**src/rtl/pc_sequencer.sv**
```systemverilog
// Fetch program counter with MIPS branch delay slot sequencing.
// Computes branch/jump/register-jump targets and halts on a register jump to HALT_ADDR.
module pc_sequencer #(
  parameter logic [31:0] RESET_VECTOR = 32'hBFC00000,
  parameter logic [31:0] HALT_ADDR    = 32'h00000000
) (
  input  logic        clk,
  input  logic        reset_n,
  input  logic        stall,
  input  logic        branch_taken,
  input  logic [31:0] extend_imm,
  input  logic        jump,
  input  logic [25:0] instr_index,
  input  logic        jump_reg,
  input  logic [31:0] reg_target,
  output logic [31:0] pc,
  output logic [31:0] pc_plus4,
  output logic [31:0] link_addr,
  output logic        active,
  output logic        fault
);

  typedef enum logic [1:0] {StSeq, StDelay, StHalt} state_e;

  state_e      r_state, w_state_d;
  logic [31:0] r_pc, w_pc_d;
  logic [31:0] r_target, w_target_d;
  logic        r_halt_on_target, w_halt_on_target_d;
  logic        r_fault, w_fault_d;
  logic [31:0] w_pc_plus4;

  assign w_pc_plus4 = r_pc + 32'd4;

  always_ff @(posedge clk or negedge reset_n) begin
    if (!reset_n) begin
      r_state          <= StSeq;
      r_pc             <= RESET_VECTOR;
      r_target         <= '0;
      r_halt_on_target <= 1'b0;
      r_fault          <= 1'b0;
    end else begin
      r_state          <= w_state_d;
      r_pc             <= w_pc_d;
      r_target         <= w_target_d;
      r_halt_on_target <= w_halt_on_target_d;
      r_fault          <= w_fault_d;
    end
  end

  always_comb begin
    w_state_d          = r_state;
    w_pc_d             = r_pc;
    w_target_d         = r_target;
    w_halt_on_target_d = r_halt_on_target;
    w_fault_d          = r_fault;
    if (!stall) begin
      unique case (r_state)
        StSeq: begin
          if (jump_reg) begin
            if (reg_target[1:0] != 2'b00) begin
              // Misaligned register target: stop without fetching the delay slot.
              w_fault_d = 1'b1;
              w_state_d = StHalt;
            end else begin
              w_target_d         = reg_target;
              w_halt_on_target_d = (reg_target == HALT_ADDR);
              w_pc_d             = w_pc_plus4;
              w_state_d          = StDelay;
            end
          end else if (jump) begin
            w_target_d         = {w_pc_plus4[31:28], instr_index, 2'b00};
            w_halt_on_target_d = 1'b0;
            w_pc_d             = w_pc_plus4;
            w_state_d          = StDelay;
          end else if (branch_taken) begin
            w_target_d         = w_pc_plus4 + (extend_imm << 2);
            w_halt_on_target_d = 1'b0;
            w_pc_d             = w_pc_plus4;
            w_state_d          = StDelay;
          end else begin
            w_pc_d = w_pc_plus4;
          end
        end
        StDelay: begin
          w_pc_d    = r_target;
          w_state_d = r_halt_on_target ? StHalt : StSeq;
        end
        StHalt: begin
          w_state_d = StHalt;
        end
        default: begin
          w_state_d = StHalt;
        end
      endcase
    end
  end

  always_comb begin
    pc        = r_pc;
    pc_plus4  = w_pc_plus4;
    link_addr = r_pc + 32'd8;
    active    = (r_state != StHalt);
    fault     = r_fault;
  end

endmodule

```
**config.mk**
```make
export PLATFORM = ihp-sg13g2
export DESIGN_NAME = pc_sequencer
export DESIGN_NICKNAME = d
export VERILOG_FILES = /design/src/rtl/pc_sequencer.sv
export SDC_FILE = /design/constraint.sdc
export NUM_CORES = 1
export LEC_CHECK = 0
export ABC_AREA = 0
export BUFFER_PORTS_ARGS = -buffer_cell sg13g2_buf_4
export CAP_MARGIN = 0
export CORE_MARGIN = 30
export CORE_UTILIZATION = 50
export DETAILED_ROUTE_END_ITERATION = 7
export PLACE_DENSITY = 0.78
export SYNTH_ARGS = -nofsm -noshare
export SYNTH_HDL_FRONTEND = slang
export SYNTH_SLANG_ARGS = --single-unit
```
**constraint.sdc**
```tcl
create_clock -name clk -period 2.43 [get_ports clk]
set_input_delay 0.243 -clock clk [delete_from_list [all_inputs] [get_ports clk]]
set_output_delay 0.243 -clock clk [all_outputs]
set_load 0.05 [all_outputs]
```
==> results of run 1 <==
-- layer usage --
| metal | vias up | GRT usage (%) |
|---|---|---|
| Metal1 | 4499 | - |
| Metal2 | 4148 | 27.22 |
| Metal3 | 520 | 16.89 |
| Metal4 | 2 | 0.4539 |
| Metal5 | - | 0 |
-- cells in the final DEF (no fill, tap or decap), types with 21 or more instances in the layout --
cell,netlist,final
sg13g2_xnor2_1,93,93
sg13g2_buf_1,76,278
sg13g2_nor3_1,26,21
sg13g2_o21ai_1,118,118
sg13g2_a22oi_1,30,30
sg13g2_a21oi_1,88,71
sg13g2_nand4_1,23,23
sg13g2_inv_1,63,72
sg13g2_buf_4,8,191
sg13g2_nand3_1,39,39
sg13g2_dfrbpq_1,68,54
sg13g2_and2_1,24,21
sg13g2_buf_2,8,45
sg13g2_nor2_1,93,84
sg13g2_nand2_1,129,121
-- power breakdown --
| group | internal, mW | switching [mW] |
|---|---|---|
| Combinational | 0.325 | 0.415 |
| Sequential | 1.49 | 0.0119 |
| Clock | 1.01 | 0.429 |
-- area by class of cell --
| type | instances | area [µm²] | area share [%] |
|---|---|---|---|
| clock inverters | 12 | 65.32 | 0.3537 |
| flip-flops and latches | 68 | 3357 | 18.18 |
| clock buffers | 20 | 771.1 | 4.176 |
| inverters | 63 | 348.4 | 1.886 |
| multi-input cells | 804 | 8348 | 45.21 |
| repair buffers | 528 | 5577 | 30.20 |
-- worst max path at each step --
stage          start            to  slack, ns  depth (start not counted)
2_1_floorplan  pc[6]  r_target[30]      -0.47                         17
3_5_place_dp   pc[4]  r_target[31]      -0.23                         19
6_report       pc[4]  r_target[25]      -0.24                         21
3_3_place_gp   pc[4]  r_target[31]      -0.14                         19
4_1_cts        pc[3]  r_target[31]      -0.13                         17
5_1_grt        pc[4]  r_target[31]      -0.42                         18
-- through the flow --
step / instances / hold WS [ns]
finish: 1495 / 0.1401
global route: 1495 / 0.1364
CTS: 1479 / 0.1298
detailed placement: 1397 / 0.2764
global placement: 1397 / 0.2730
floorplan: 1032 / 0.2623
-- state kept, by name, indices dropped and copies added, names as in the netlist --
| register | flops |
|---|---|
| r_target | 32 |
| r_halt_on_target | 1 |
| fault | 1 |
| r_state | 2 |
| pc | 32 |
-- kinds of logic after synthesis --
| family | synth area share, % |
|---|---|
| buffers and inverters | 9.544 |
| AOI/OAI and AO/OA | 19.94 |
| muxes | 2.163 |
| DFF | 26.47 |
| xor gates and xnor gates | 12.46 |
| and+or+nand+nor | 29.42 |
-- cells in the mapped netlist (all sizes together) --
library cell	n
a21o	10
nor3	28
or4	5
nand3b	3
nand4	23
or2	10
nand2b	17
xnor2	93
a22oi	30
and4	3
nand3	39
dfrbpq	68
a21oi	89
nor2	94
nor4	22
or3	6
o21ai	118
xor2	15
and2	25
nor2b	9
and3	9
a221oi	12
mux2	15
nand2	129
buf	97
inv	63
-- repair_timing --
| action | in CTS | in global routing |
|---|---|---|
| pin swaps | 51 | 84 |
| setup endpoints to repair | 17 | 32 |
| gates cloned | 0 | 0 |
| setup buffers | 50 | 36 |
| gates resized for setup | 32 | 63 |
==> results.txt, run 1 <==
----------------------------------------------------
[Finish]
  Cell area after layout ... 18470 µm²
  NumNets Final ... 1578
  Area growth from synthesis to layout ... 46.72%
  Fraction of layout instances using a drive strength above 1 ... 23.55%
  Number of diodes added for antenna fixing ... 0
  Final core utilization ... 75.23%
  Filler cell count ... 1109

[Setup path]
  Critical Path End Type ... flip-flop
  Kind of cell adding the most delay to the critical path ... simple AND/OR/NAND/NOR gates
  Startpoint of the lowest-slack register-to-register path ... pc[4]
  Crit path buf inv count ... 6
  CP Data Arrival Time ... 2.84 ns
  Slack of the worst reg-to-reg path ... -0.24 ns
  Critical path peak fanout ... 3
  Ordered list of cells on the worst path ... nand3_1 -> buf_2 -> buf_2 -> nor4_2 -> buf_2 -> and2_1 -> a22oi_1 -> o21ai_1 -> buf_1 -> nor3_2 -> a221oi_1 -> buf_2 -> a21o_1 -> buf_1 -> nand3_1 -> nor2b_2 -> o21ai_1 -> nand3_1 -> and3_1 -> or3_1 -> o21ai_1
  Critical path's slowest cell ... sg13g2_dfrbpq_2
  Critical Setup Path Class ... reg2reg
  Kind of start point of the critical path ... flip-flop
  Most common cell type on the critical path ... sg13g2_buf_2
  End of the worst register-to-register path ... r_target[25]
  Required time at the worst-slack endpoint ... 2.59 ns
  Delay of the slowest cell on the worst path ... 0.20 ns
  Worst Reg-to-Reg Cells ... 21

[STA]
  Number of max-fanout violations in the final report ... 1
  Clk_skew ... 0.01114 ns
  Number of slew-limit violations in the final report ... 0
  Fmax ... 373.9 MHz
  Unrepaired setup endpoints after global routing ... yes
  Worst-case headroom to the max-slew limit ... 82.49%
  Shortest clock period the worst path allows after layout ... 2.675 ns
  Aggregate negative setup slack ... -2.434 ns
  Least-Margin Pin Slew ... around 0.44 ns
  Count of final setup violators ... 17
  Final setup slack of the worst path ... -0.2447 ns
  Count of final hold-check violations ... 0
  Final cycle utilization of the critical path ... 110.1%

[Floorplan]
  Total number of placement rows ... 41
  Vertical extent of the die ... about 220 µm
  Tap Cells ... 0
  Horizontal die dimension ... 218.7 µm
  Count of pins on the block boundary ... between 150 and 200
  Core region area ... roughly 25000 µm²
  Floorplan die area ... between 40000 and 50000 µm²
  Effective utilization at floorplan ... roughly half

[Synth]
  Post-Syn Instances ... 1032
  Post-synth top area share ... 26.47%
  FF+latch count, synth ... 68
  Synthesized area per cell ... about 12 µm²
  Library cell occupying the most area in the post-synthesis netlist ... sg13g2_dfrbpq_1
  Most area-consuming cells after synthesis ... sg13g2_dfrbpq_1 (26%), sg13g2_xnor2_1 (11%), sg13g2_o21ai_1 (8.5%), sg13g2_nand2_1 (7.4%), sg13g2_a21oi_1 (6.3%)
  Number of nets in the synthesized netlist ... ~1100
  Synth cell types ... 35
  Post-synth design cell area ... 12590 µm²
  Synthesis warning total ... 1
  Post-synthesis sequential area ratio ... 26.47%

[Run]
  MaxCap Viol Count ... 0

[Worst hold path]
  Endpoint of the worst hold-timing path ... r_state[1]
  Type of the tightest min-delay check ... in2reg
  Startpoint of the worst hold path ... stall
  Hold depth ... 2

[Routing]
  Drt pass-1 iters ... 5
  Average wire per cell in the routed design ... about 28 µm
  Routed wire length ... 41290 µm
  Wire length on Metal2 ... 20660 µm
  Top layer used by detailed routing ... Metal5
  Remaining routing DRC violations ... 0
  Number of vias per cell after detailed routing ... between 6 and 7
  First DRT Iteration DRCs ... 701
  Count of antenna-violating nets left after detailed routing ... 0
  Wire length on Metal4 ... about 3100 µm
  Routed wl Metal3 ... approximately 17000 µm
  Total via count after detailed routing ... 9169

[Global routing]
  Largest net degree at the start of global routing ... 17
  Via count of the first global-routing pass ... 8678
  Initial antenna violation count ... 0
  Aggregate global-route resource usage ... 10.85%
  First-pass GRT wire length ... 60360 µm
  Remaining Overflow, GRT ... 0

[Place]
  Routability-driven placement congestion ratio ... about 0.57
  Port Buf Inserts ... between 150 and 200
  Area after DPL ... 16640 µm²
  DP HPWL ... between 30000 and 40000 µm
  DP Worst Slack ... -0.2346 ns

[CTS]
  H-tree depth ... 4
  Clock tree sinks ... 68
  Reg clk slew, reported paths ... approximately 0.030 ns
  Worst skew pair latency ... roughly 0.3 ns
  TritonCTS buffer count ... 17
  Clock tree from TritonCTS ... done
  Number of hold buffers added after cts ... 0
  CTS root buffer ... sg13g2_buf_8
  Number of buffers on the longest clock path ... 2

[Pwr]
  IR Drop Worst-Case VDD ... between 10 and 15 mV
  P per Cell Area ... 199.6 nW/µm²
  Leakage ... between 500 and 600 nW
  Sum of internal, switching and leakage power ... about 3.7 mW

[Run status]
  Violated checks ... max-fanout violations, negative setup slack
  Outcome ... finished with violations

----------------------------------------------------
Power figures use the tool's default switching activity.
==> run 2: changes to the inputs <==
Settings changed: CELL_PAD_IN_SITES_DETAIL_PLACEMENT set to 1, CELL_PAD_IN_SITES_GLOBAL_PLACEMENT set to 2, CORE_UTILIZATION 50 to 30, PLACE_DENSITY 0.78 to unset, PLACE_DENSITY_LB_ADDON set to 0.1.
==> results.txt, run 2 (synthesis gave the netlist of run 1 again) <==
----------------------------------------------------
[Finish]
  Area growth from synthesis to layout ... 49.79%
  Most common cell after layout, fill and taps aside ... sg13g2_buf_1
  NumNets Final ... 1617
  Cell area after layout ... 18850 µm²
  Most frequent cells in the layout ... sg13g2_buf_1 (304), sg13g2_buf_4 (192), sg13g2_nand2_1 (119)
  Fraction of layout instances using a drive strength above 1 ... between 20% and 30%
  Number of diodes added for antenna fixing ... 0

[CTS]
  H-tree depth ... 4
  Number of hold buffers added after cts ... 0
  Number of buffers on the longest clock path ... 2
  TritonCTS buffer count ... 17
  CTS root buffer ... sg13g2_buf_8
  Reg clk slew, reported paths ... about 0.030 ns
  Clock tree from TritonCTS ... done
  Worst skew pair latency ... 0.30 ns
  Clock tree sinks ... 68

[Setup path]
  Critical Path End Type ... flip-flop
  Kind of start point of the critical path ... flip-flop
  Slack of the worst reg-to-reg path ... -0.24 ns
  Critical Setup Path Class ... reg2reg
  Startpoint of the lowest-slack register-to-register path ... pc[2]
  Critical path peak fanout ... 7
  Worst Reg-to-Reg Cells ... 20
  CP Data Arrival Time ... 2.83 ns
  Required time at the worst-slack endpoint ... 2.60 ns
  End of the worst register-to-register path ... r_target[31]

[STA]
  Number of slew-limit violations in the final report ... 0
  Clk_skew ... 0.007154 ns
  Count of final setup violators ... 17
  Unrepaired setup endpoints after global routing ... yes
  Fmax ... 374.9 MHz
  Number of max-fanout violations in the final report ... 1
  Count of final hold-check violations ... 0
  Least-Margin Pin Slew ... 0.3089 ns
  Final cycle utilization of the critical path ... 109.8%
  Aggregate negative setup slack ... -1.961 ns
  Final setup slack of the worst path ... -0.2370 ns
  Worst-case headroom to the max-slew limit ... 87.68%
  Shortest clock period the worst path allows after layout ... 2.667 ns

[Place]
  DP Worst Slack ... -0.2805 ns
  Routability-driven placement congestion ratio ... 0.5348
  Area after DPL ... 16860 µm²
  DP HPWL ... roughly 38000 µm
  Port Buf Inserts ... approximately 190

[Routing]
  Routed wire length ... 46070 µm
  Total via count after detailed routing ... ~8600
  First DRT Iteration DRCs ... around 370
  Remaining routing DRC violations ... 0
  Drt pass-1 iters ... 4
  Count of antenna-violating nets left after detailed routing ... 0
  Number of vias per cell after detailed routing ... 5.634
  Average wire per cell in the routed design ... 30.03 µm

[Pwr]
  IR Drop Worst-Case VDD ... 8.117 mV
  P per Cell Area ... 198.0 nW/µm²
  Sum of internal, switching and leakage power ... 3.732 mW
  Leakage ... 1401 nW

[Floorplan]
  Effective utilization at floorplan ... 30.16%
  Floorplan die area ... 70130 µm²
  Vertical extent of the die ... 264.8 µm
  Tap Cells ... 0
  Horizontal die dimension ... 264.8 µm
  Count of pins on the block boundary ... 194
  Core region area ... 41740 µm²
  Total number of placement rows ... 54

[Global routing]
  Largest net degree at the start of global routing ... 17
  Via count of the first global-routing pass ... around 9400
  Initial antenna violation count ... 0
  First-pass GRT wire length ... just under 70000 µm
  Aggregate global-route resource usage ... 8.618%
  Remaining Overflow, GRT ... 0

[Run]
  MaxCap Viol Count ... 0

[Worst hold path]
  Startpoint of the worst hold path ... stall
  Endpoint of the worst hold-timing path ... r_state[1]
  Hold depth ... 2
  Type of the tightest min-delay check ... in2reg

[Run status]
  Outcome ... finished with violations
  Violated checks ... max-fanout violations, negative setup slack

----------------------------------------------------
## run 2: worst max-delay path, stage by stage, from the launching register on
cell and delay, ns:
sg13g2_dfrbpq_2 0.22, sg13g2_buf_2 0.10, sg13g2_o21ai_1 0.19, sg13g2_buf_1 0.13, sg13g2_a21oi_1 0.08, sg13g2_a21oi_2 0.11, sg13g2_a221oi_1 0.11, sg13g2_o21ai_1 0.17
sg13g2_buf_1 0.12, sg13g2_nand2_2 0.06, sg13g2_a221oi_1 0.13, sg13g2_buf_2 0.13, sg13g2_a21o_1 0.11, sg13g2_a21oi_2 0.09, sg13g2_o21ai_1 0.10, sg13g2_buf_2 0.11
sg13g2_a22oi_1 0.07, sg13g2_or3_1 0.16, sg13g2_xnor2_1 0.11, sg13g2_o21ai_1 0.12, sg13g2_nand3_1 0.11
## run 2: worst max-delay path by stage
stage	from	end	slack [ns]
2_1_floorplan	pc[6]	r_target[30]	-0.47
3_3_place_gp	pc[5]	r_target[25]	-0.31
3_5_place_dp	pc[5]	r_target[25]	-0.28
4_1_cts	pc[4]	pc_plus4[31]	-0.21
5_1_grt	pc[2]	r_target[31]	-0.47
6_report	pc[2]	r_target[31]	-0.24
## run 2: through the flow
step	hold WS, ns	cells	util [%]
floorplan	0.2623	1032	-
global placement	0.2727	1419	40.40
detailed placement	0.2794	1419	40.40
CTS	0.08935	1521	44.30
global route	0.08714	1534	45.17
finish	0.1124	1534	45.17
## run 2: repair_timing
| item | CTS | global route |
|---|---|---|
| setup buffers | 71 | 36 |
| pin swaps | 63 | 69 |
| gates resized for setup | 56 | 53 |
| endpoints found under the setup margin | 21 | 34 |
## run 2: where the power goes
part	switching, mW	total [mW]	internal (mW)
registers	0.0111	1.50	1.49
logic	0.432	0.780	0.347
clock network	0.435	1.45	1.01
total	0.878	3.73	2.85
## run 2: layout make-up
cell class,count,area [µm²]
repair buffers,567,5940
inverters,63,346.6
fillers,3166,22890
multi-input cells,804,8372
clock inverters,12,65.32
clock buffers,20,771.1
flip-flops and latches,68,3358
## run 2: routing by layer
| layer | vias up | routed length [µm] | global-route usage (%) |
|---|---|---|---|
| Metal5 | - | 0 | 0 |
| Metal4 | 0 | 679 | 0 |
| Metal3 | 105 | 20370 | 13.84 |
| Metal2 | 3983 | 25020 | 21.40 |
| Metal1 | 4554 | - | - |
